--- src/rtl/store_datapath_if.sv ---
`default_nettype none
// ============================================================================
// Module   : store_datapath_if
// Purpose  : Config, rate-block and output-word handshakes of the SHAKE store stage.
// Revision : 1.0
// ============================================================================
interface store_datapath_if #(
   parameter int W    = 64,
   parameter int RATE = 1344
);
   logic [1:0]      operation_mode;
   logic [31:0]     output_size;
   logic            cfg_valid;
   logic            cfg_ready;
   logic [RATE-1:0] rate_output;
   logic            rate_valid;
   logic            rate_ready;
   logic            squeeze_request;
   logic [W-1:0]    data_out;
   logic            data_out_valid;
   logic            data_out_ready;
   logic            done;

   // Upstream/sink side: drives config, blocks and output backpressure
   modport master (
      output operation_mode, output_size, cfg_valid,
      input  cfg_ready,
      output rate_output, rate_valid,
      input  rate_ready, squeeze_request,
      input  data_out, data_out_valid,
      output data_out_ready,
      input  done
   );

   modport slave (
      input  operation_mode, output_size, cfg_valid,
      output cfg_ready,
      input  rate_output, rate_valid,
      output rate_ready, squeeze_request,
      output data_out, data_out_valid,
      input  data_out_ready,
      output done
   );
endinterface
`default_nettype wire

--- src/rtl/store_datapath.sv ---
`default_nettype none
// ============================================================================
// Module   : store_datapath
// Purpose  : Serializes squeezed SHAKE rate blocks into byte-swapped output words,
//            requesting further squeezes until the requested length is produced.
//            Optional macro STORE_OUTPUT_MASK_EN zeroes unused bytes of the last word.
// Revision : 1.0
// ============================================================================
module store_datapath #(
   parameter int         W                 = 64,
   parameter int         RATE              = 1344,
   parameter logic [1:0] SHAKE128_MODE_VEC = 2'b01,
   parameter logic [1:0] SHAKE256_MODE_VEC = 2'b10
) (
   input  logic            clk,
   input  logic            rst,
   store_datapath_if.slave bus
);

   localparam int                WORDS128 = 1344 / W;
   localparam int                WORDS256 = 1088 / W;
   localparam int                CNT_W    = $clog2(WORDS128);
   localparam int                NBYTES   = W / 8;
   localparam logic [CNT_W-1:0]  LAST128  = CNT_W'(WORDS128 - 1);
   localparam logic [CNT_W-1:0]  LAST256  = CNT_W'(WORDS256 - 1);
   localparam logic [CNT_W-1:0]  CNT_ONE  = CNT_W'(1);
   localparam logic [31:0]       W32      = 32'(W);
   localparam logic [RATE-1:0]   KEEP256  = {{(RATE-1088){1'b0}}, {1088{1'b1}}};

   typedef enum logic [1:0] {
      IDLE       = 2'd0,
      WAIT_BLOCK = 2'd1,
      DRAIN      = 2'd2,
      FINISH     = 2'd3
   } state_t;

   state_t           state_q, state_d;
   logic             mode256_q, mode256_d;
   logic [31:0]      remaining_q, remaining_d;
   logic [CNT_W-1:0] word_cnt_q, word_cnt_d;
   logic [RATE-1:0]  block_q, block_d;

   logic             out_hs;
   logic             last_in_block;
   logic             last_word;
   logic             squeeze_d;
   logic [W-1:0]     cur_word;
   logic [W-1:0]     swapped;
   logic [W-1:0]     masked;

   assign out_hs        = (state_q == DRAIN) && bus.data_out_ready;
   assign last_in_block = (word_cnt_q == (mode256_q ? LAST256 : LAST128));
   assign last_word     = (remaining_q <= W32);
   assign cur_word      = block_q[W-1:0];

   // Lane byte 0 is the first stream byte, so it goes to the top of the word
   for (genvar b = 0; b < NBYTES; b++) begin : g_swap
      assign swapped[W-1-8*b -: 8] = cur_word[8*b +: 8];
   end

`ifdef STORE_OUTPUT_MASK_EN
   logic [4:0] raw_bytes;
   logic [3:0] valid_bytes;

   assign raw_bytes   = {1'b0, remaining_q[6:3]} + {4'd0, |remaining_q[2:0]};
   assign valid_bytes = (raw_bytes > 5'd8) ? 4'd8 : raw_bytes[3:0];

   for (genvar b = 0; b < NBYTES; b++) begin : g_mask
      assign masked[W-1-8*b -: 8] = (!last_word || (4'(b) < valid_bytes))
                                    ? swapped[W-1-8*b -: 8] : 8'h00;
   end
`else
   assign masked = swapped;
`endif

   assign bus.cfg_ready       = (state_q == IDLE);
   assign bus.rate_ready      = (state_q == WAIT_BLOCK);
   assign bus.data_out_valid  = (state_q == DRAIN);
   assign bus.data_out        = (state_q == DRAIN) ? masked : '0;
   assign bus.done            = (state_q == FINISH);
   assign bus.squeeze_request = squeeze_d;

   always_comb begin
      state_d     = state_q;
      mode256_d   = mode256_q;
      remaining_d = remaining_q;
      word_cnt_d  = word_cnt_q;
      block_d     = block_q;
      squeeze_d   = 1'b0;

      case (state_q)
         IDLE: begin
            if (bus.cfg_valid) begin
               mode256_d   = (bus.operation_mode == SHAKE256_MODE_VEC);
               remaining_d = bus.output_size;
               state_d     = (bus.output_size == 32'd0) ? FINISH : WAIT_BLOCK;
            end
         end
         WAIT_BLOCK: begin
            if (bus.rate_valid) begin
               block_d    = mode256_q ? (bus.rate_output & KEEP256) : bus.rate_output;
               word_cnt_d = '0;
               state_d    = DRAIN;
            end
         end
         DRAIN: begin
            if (out_hs) begin
               block_d     = block_q >> W;
               word_cnt_d  = word_cnt_q + CNT_ONE;
               remaining_d = last_word ? 32'd0 : (remaining_q - W32);
               if (last_word) begin
                  state_d = FINISH;
               end else if (last_in_block) begin
                  state_d   = WAIT_BLOCK;
                  squeeze_d = 1'b1;
               end
            end
         end
         FINISH: begin
            state_d = IDLE;
         end
         default: begin
            state_d = IDLE;
         end
      endcase
   end

   always_ff @(posedge clk) begin
      if (!rst) begin
         state_q     <= IDLE;
         mode256_q   <= 1'b0;
         remaining_q <= 32'd0;
         word_cnt_q  <= '0;
         block_q     <= '0;
      end else begin
         state_q     <= state_d;
         mode256_q   <= mode256_d;
         remaining_q <= remaining_d;
         word_cnt_q  <= word_cnt_d;
         block_q     <= block_d;
      end
   end

   // SHAKE128_MODE_VEC documents the encoding; every non-SHAKE256 value selects 21 words
   logic unused_mode128;
   assign unused_mode128 = ^SHAKE128_MODE_VEC;

endmodule
`default_nettype wire

--- src/flat_wrapper.sv ---
// flat-port wrapper written by rule: the top's interface ports become plain ports
module store_datapath_flat 
#(
   parameter int         W                 = 64,
   parameter int         RATE              = 1344,
   parameter logic [1:0] SHAKE128_MODE_VEC = 2'b01,
   parameter logic [1:0] SHAKE256_MODE_VEC = 2'b10
)
  (clk, rst, bus_operation_mode, bus_output_size, bus_cfg_valid, bus_cfg_ready, bus_rate_output, bus_rate_valid, bus_rate_ready, bus_squeeze_request, bus_data_out, bus_data_out_valid, bus_data_out_ready, bus_done);
  store_datapath_if #(.W(W), .RATE(RATE)) bus_i ();
  input  logic clk;
  input  logic rst;
  input wire logic [$bits(bus_i.operation_mode)-1:0] bus_operation_mode;
  input wire logic [$bits(bus_i.output_size)-1:0] bus_output_size;
  input wire logic [$bits(bus_i.cfg_valid)-1:0] bus_cfg_valid;
  output wire logic [$bits(bus_i.cfg_ready)-1:0] bus_cfg_ready;
  input wire logic [$bits(bus_i.rate_output)-1:0] bus_rate_output;
  input wire logic [$bits(bus_i.rate_valid)-1:0] bus_rate_valid;
  output wire logic [$bits(bus_i.rate_ready)-1:0] bus_rate_ready;
  output wire logic [$bits(bus_i.squeeze_request)-1:0] bus_squeeze_request;
  output wire logic [$bits(bus_i.data_out)-1:0] bus_data_out;
  output wire logic [$bits(bus_i.data_out_valid)-1:0] bus_data_out_valid;
  input wire logic [$bits(bus_i.data_out_ready)-1:0] bus_data_out_ready;
  output wire logic [$bits(bus_i.done)-1:0] bus_done;
  assign bus_i.operation_mode = bus_operation_mode;
  assign bus_i.output_size = bus_output_size;
  assign bus_i.cfg_valid = bus_cfg_valid;
  assign bus_cfg_ready = bus_i.cfg_ready;
  assign bus_i.rate_output = bus_rate_output;
  assign bus_i.rate_valid = bus_rate_valid;
  assign bus_rate_ready = bus_i.rate_ready;
  assign bus_squeeze_request = bus_i.squeeze_request;
  assign bus_data_out = bus_i.data_out;
  assign bus_data_out_valid = bus_i.data_out_valid;
  assign bus_i.data_out_ready = bus_data_out_ready;
  assign bus_done = bus_i.done;
  store_datapath #(.W(W), .RATE(RATE), .SHAKE128_MODE_VEC(SHAKE128_MODE_VEC), .SHAKE256_MODE_VEC(SHAKE256_MODE_VEC)) u_core (.clk(clk), .rst(rst), .bus(bus_i));
endmodule
--- config.mk ---
export PLATFORM = asap7
export DESIGN_NAME = store_datapath_flat
export DESIGN_NICKNAME = d
export VERILOG_FILES = /design/src/rtl/store_datapath_if.sv /design/src/rtl/store_datapath.sv /design/src/flat_wrapper.sv
export SDC_FILE = /design/constraint.sdc
export NUM_CORES = 2
export LEC_CHECK = 0
export ABC_AREA = 1
export BUFFER_PORTS_ARGS = -buffer_cell BUFx2_ASAP7_75t_R
export CAP_MARGIN = 20
export CORE_AREA = 1 1 48.5 48.7
export CORNER = BC
export DETAILED_ROUTE_END_ITERATION = 8
export DIE_AREA = 0 0 49.5 49.7
export PLACE_DENSITY = 0.69
export SYNTH_ARGS = -nofsm -noshare
export SYNTH_HDL_FRONTEND = slang
export SYNTH_SLANG_ARGS = --single-unit
export TNS_END_PERCENT = 5
--- constraint.sdc ---
# times in ps, capacitances in fF
create_clock -name clk -period 267 [get_ports clk]
set_input_delay 26.7 -clock clk [delete_from_list [all_inputs] [get_ports clk]]
set_output_delay 26.7 -clock clk [all_outputs]
set_load 2 [all_outputs]
## Word level (Yosys, flattened, before mapping)

Cells that the tools add are included.

- Bits in registers: 1384
- Bits in latches: 0
- Memory bits (writable): 0
- Memory bits (read-only): 0
- Bits of input ports: 1383
- Output and inout port bits: 69
- Logic and storage cells: 50
- Memories kept: 0

- Add/subtract/negate cells: 2
- Multiply operators: 0
- Divide/modulo/power cells: 0
- Order comparisons: 1
- Equality and inequality tests: 9
- Shifts and indexed selects: 0
- Mux-type cells: 24
- Bitwise gates (word level): 0
- Reductions and logical operators: 9

Operators by type and width:

| operator | number |
|---|---|
| two-way mux 1344 bit | 3 |
| one-hot mux 1344 bit (2 select lines) | 1 |
| two-way mux 32 bit | 3 |
| two-way mux 64 bit | 1 |
| one-hot mux 32 bit (2 select lines) | 1 |
| <= comparator 32 x 7 -> 1 bit, second input constant | 1 |
| zero test 32 bit | 1 |
| subtractor 32 x 7 -> 32 bit, second input constant | 1 |
| two-way mux 2 bit | 6 |
| two-way mux 5 bit | 2 |
| one-hot mux 5 bit (2 select lines) | 1 |
| one-hot mux 2 bit (4 select lines) | 1 |
| equality test 2 bit, second input constant | 3 |
| AND reduction 3 bit | 2 |
| adder 5 x 1 -> 5 bit, second input constant | 1 |
| equality test 5 bit | 1 |
| two-way mux 1 bit | 4 |
| != test 2 bit, second input constant | 2 |
| AND reduction 4 bit | 1 |
| nonzero test 2 bit | 2 |
| two-way mux 3 bit | 1 |
| != test 3 x 1 -> 1 bit, second input constant | 1 |
| equality test 2 x 1 -> 1 bit, second input constant | 1 |
| zero test 2 bit | 1 |
| other kinds (3) | 3 |

## Logic depth before layout (Yosys ltp)

- Depth in word-level cells: 6
- Mapped depth: 10
- Depth with buffers taken out: 9

## Worst setup path after synthesis

OpenSTA, ideal clock, no wires.

- Kind: reg2out
- Start: register u_core.state_q[0]
- End: output port bus_data_out[13]
- Arrival time: 190.8 ps
- Required time: 240.3 ps
- Slack: 49.4 ps
- Cell stages (with the launch flop): 10
- Path buffers: 5
- Path through: DFFHQNx1 -> BUFx3 -> INVx2 -> NOR2x2 -> INVx2 -> BUFx2 -> BUFx3 -> BUFx3 -> BUFx3 -> NOR2x1

- Longest elaborated chain between the ends: 2

RTL lines:

| item | RTL line | text |
|---|---|---|
| start: declaration | store_datapath.sv:37 | `state_t state_q, state_d;` |
| start signal: assignment | store_datapath.sv:136 | `state_q <= state_d;` |
| equality test 2 bit | store_datapath.sv:79 | `assign bus.data_out = (state_q == DRAIN) ? masked : '0;` |
| two-way mux 64 bit | store_datapath.sv:79 |  |
| end: declaration | flat_wrapper.sv:21 | `output wire logic [$bits(bus_i.data_out)-1:0] bus_data_out;` |

No other way between the ends.

## Worst setup path after layout

- Start: register u_core.state_q[0]
- End: register u_core.block_q[1057]

- Longest elaborated chain between the ends: 4
- Elaborated cells on any way between the ends: 8
- Those cells by class: eq/ne (4); mux (1); reduce/logical (3)

RTL lines:

| item | RTL line | text |
|---|---|---|
| equality test 2 bit | store_datapath.sv:51, store_datapath.sv:91 |  |
| logical AND 1 bit | store_datapath.sv:51 | `assign out_hs = (state_q == DRAIN) && bus.data_out_ready;` |
| != test 2 x 1 -> 1 bit (no source line) | -- |  |
| AND reduction 3 bit (no source line) | -- |  |
| end signal: assignment | store_datapath.sv:140 | `block_q <= block_d;` |
| end: declaration | store_datapath.sv:41 | `logic [RATE-1:0] block_q, block_d;` |

Parallel ways exist; a longest one is shown, timed or not.
A chain may end at the register's enable or synchronous reset.

==> metrics.yaml <==
grt:
  grt_busiest_layer: "M2"
  use_m4_pct: 6.45
  grt_pass1_vias: 81100
  m3_usage_pct: 31.6
  grtUsageTotal_pct: 15.7
  grt_util_m2_pct: 33.2
  grt_max_degree: 100
  grt-ovfl-total: 0
  grt_pass1_wl_microns: 47700
clock_tree:
  insertion_delay_ps: 86
  cts_tree: "done"
  cts_root_buf: "BUFx16f"
  cts_buffers: 74
  htreeDepth: 3
  clock-sinks: 1384
  clk_pin_slew_ps: 23
  cts_max_path_buffers: 3
setup_path:
  cp-end-kind: "flop"
  cp.buffers_inverters: 8
  arrival_ps: 383
  cp_top_family: "buffers and inverters"
  path_max_fanout: 78
  cpPeakStageDelay_ps: 42
  critPathKind: "reg2reg"
  startpoint_type: "flop"
  cp_slowest_cell: "DFFHQNx1"
  worstPathRequired_ps: 343
  path_cells: "INVx2 > NOR2x2 > BUFx6f > INVx8 > BUFx4f > BUFx6f > BUFx24 > NOR2x1 > AO21x1 > BUFx2 > OA211x2 > BUFx2"
synthesis:
  netlist_instances: 7978
  postSynthAreaPerCell_sq_um: 0.126
  yosys_warnings: 1
  netlist_area_sq_mm: 0.00101
  synth_nets: 9361
  synth_cell_types: 30
  yosysSeqAreaShare_pct: 40.1
  synth_seq_cells: 1384
pwr:
  powerDensity_mw_per_mm2: 25900
  p_total_w: 0.0371
  p_leak_nw: 891
  ir_drop_v: 0.0116
timing:
  period_needed_ps: 307
  maxSlewHeadroom_pct: 44.5
  finalClockSkew_ps: 15.0
  drv_slew: 0
  fmax_ghz: 3.25
  final.period_utilization_pct: 115
  fin_ws_ps: -40.5
  final-setup-viol-count: 271
  rsz0062_at_grt: "true"
  final_hold_viol_count: 0
  worstMarginPinSlew_ps: 178
placed_design:
  place_area_sq_mm: 0.00110
  globalplace.congestion: 0.627
  dpl.hpwl_microns: 24900
  numPortBuffers: 1451
floorplan:
  die_x_microns: 49.5
  start_util_pct: 44.7
  die_h_microns: 49.7
  dieArea_sq_mm: 0.00246
  ios: 1452
  coreArea_sq_mm: 0.00226
  num_rows: 176
layout:
  final_common_cell: "BUFx2"
  nNetsFinal: 14200
  post-route-cell-area_sq_mm: 0.00143
  drive_above_1_share_pct: 56.3
  area_growth_pct: 42.1
  most-common-layout-cells: "BUFx2 (5134), DFFHQNx1 (1375), AO21x1 (1320), NAND2x1 (1192), NOR2x1 (1178)"
  diodes: 0
drt:
  initialDrtViolationCount: 2890
  vias: 101000
  wire_per_inst_microns: 2.80
  routed_wl_microns: 37300
  drc: 0
  vias_per_cell: 7.59
  first_pass_iters: 6
  ant_nets: 0
status:
  violations: "setup timing"
  status: "finished, violations left"
run:
  maxCapViolations: 0
min_path:
  min_path_type: "in2reg"
metrics by stage:
| stage | instances | TNS (ps) | util, % | worst slack (ps) | hold slack, ps |
|---|---|---|---|---|---|
| 3_5_place_dp | 9412 | -38.4 | 48.9 | -5.37 | 46.0 |
| 6_report | 13300 | -2327 | 63.5 | -40.5 | 2.62 |
| 2_1_floorplan | 7978 | 0 | - | 49.4 | 31.3 |
| 5_1_grt | 13300 | -4087 | 63.5 | -28.2 | -2.28 |
| 3_3_place_gp | 9412 | -35.2 | 48.9 | -4.42 | 44.2 |
| 4_1_cts | 11500 | -1112 | 57.4 | -21.5 | -36.0 |
cells in the mapped netlist:
master / number / area share [%]
AND4x1: 4 / 0.041
AND3x4: 2 / 0.041
INVx2: 4 / 0.023
OR4x1: 6 / 0.061
BUFx2: 613 / 4.4
XOR2x2: 8 / 0.13
AO32x1: 64 / 0.74
BUFx6f: 11 / 0.16
OR2x2: 2 / 0.017
OR3x1: 2 / 0.017
BUFx4f: 16 / 0.19
OA21x2: 275 / 2.8
BUFx12f: 6 / 0.16
NOR2x2: 4 / 0.058
BUFx4: 4 / 0.041
BUFx3: 125 / 1.1
AND2x2: 76 / 0.66
AO21x1: 1320 / 11
OAI21x1: 13 / 0.15
NAND2x1: 1196 / 10
OA211x2: 1154 / 13
BUFx5: 10 / 0.12
NAND2x2: 1 / 0.014
AND3x1: 204 / 1.8
INVx1: 219 / 0.95
NOR2x1: 1196 / 10
XNOR2x2: 5 / 0.080
NAND3x1: 3 / 0.048
DFFHQNx1: 1384 / 40
AOI21x1: 51 / 0.59
worst min-delay path, stage by stage:
cell,delay (ps)
BUFx2,10
BUFx2,13
BUFx2,13
AO21x1,15
OA211x2,21
kinds of logic (layout without fill, tap and decap cells):
logic type      count (synthesis)  in the layout  share of synthesized area [%]
compound gates               2877           2877                           29.1
xor+xnor                       13             13                          0.207
buf+inv                      1008           5907                           7.15
flops                        1384           1384                           40.1
simple gates                 2696           2696                           23.5
area by class of cell:
cell class,count,area (sq um)
tap,441,12.9
fill,9410,824
clock buffer,116,41.1
timing repair buffer,5554,429
multi-input combinational,5586,533
inverter,223,9.90
clock inverter,14,1.85
sequential,1384,404
final timing paths:
| path | end | cells past startpoint | slack [ps] | from |
|---|---|---|---|---|
| worst max register to register | u_core.block_q[1057] | 12 | -40 | u_core.state_q[0] |
| worst max-delay path | u_core.block_q[1057] | 12 | -40 | u_core.state_q[0] |
| worst min register to register | u_core.block_q[1155] | 3 | 49 | u_core.block_q[1219] |
| worst min-delay path | u_core.block_q[543] | 5 | 3 | bus_rate_output[543] |
repair_timing:
item	CTS	global route
hold buffers	1917	1804
setup endpoints to repair	106	714
pin swaps	7	32
endpoints found under the hold margin	1379	863
resized for setup	97	87
setup buffers	36	11
cloned	5	4
metal layers:
layer	share of wire [%]	vias to the layer above	wire, microns
M7	0.11	-	40
M6	0.027	10	10
M5	5.5	24	2060
M4	16	1483	5840
M3	50	9857	18600
M2	29	52600	10800
M1	-	37100	-
registers in the layout (all words and copies together) (netlist names):
signal              flops
u_core.mode256_q        1
u_core.block_q       1344
u_core.remaining_q     32
u_core.state_q          2
u_core.word_cnt_q       5
power by group:
part	total [W]	internal (W)	switching, W
logic	0.0158	0.00823	0.00761
clock network	0.00763	0.00462	0.00301
registers	0.0136	0.0117	0.00188
Note: power is estimated with default switching activity, not from simulation.
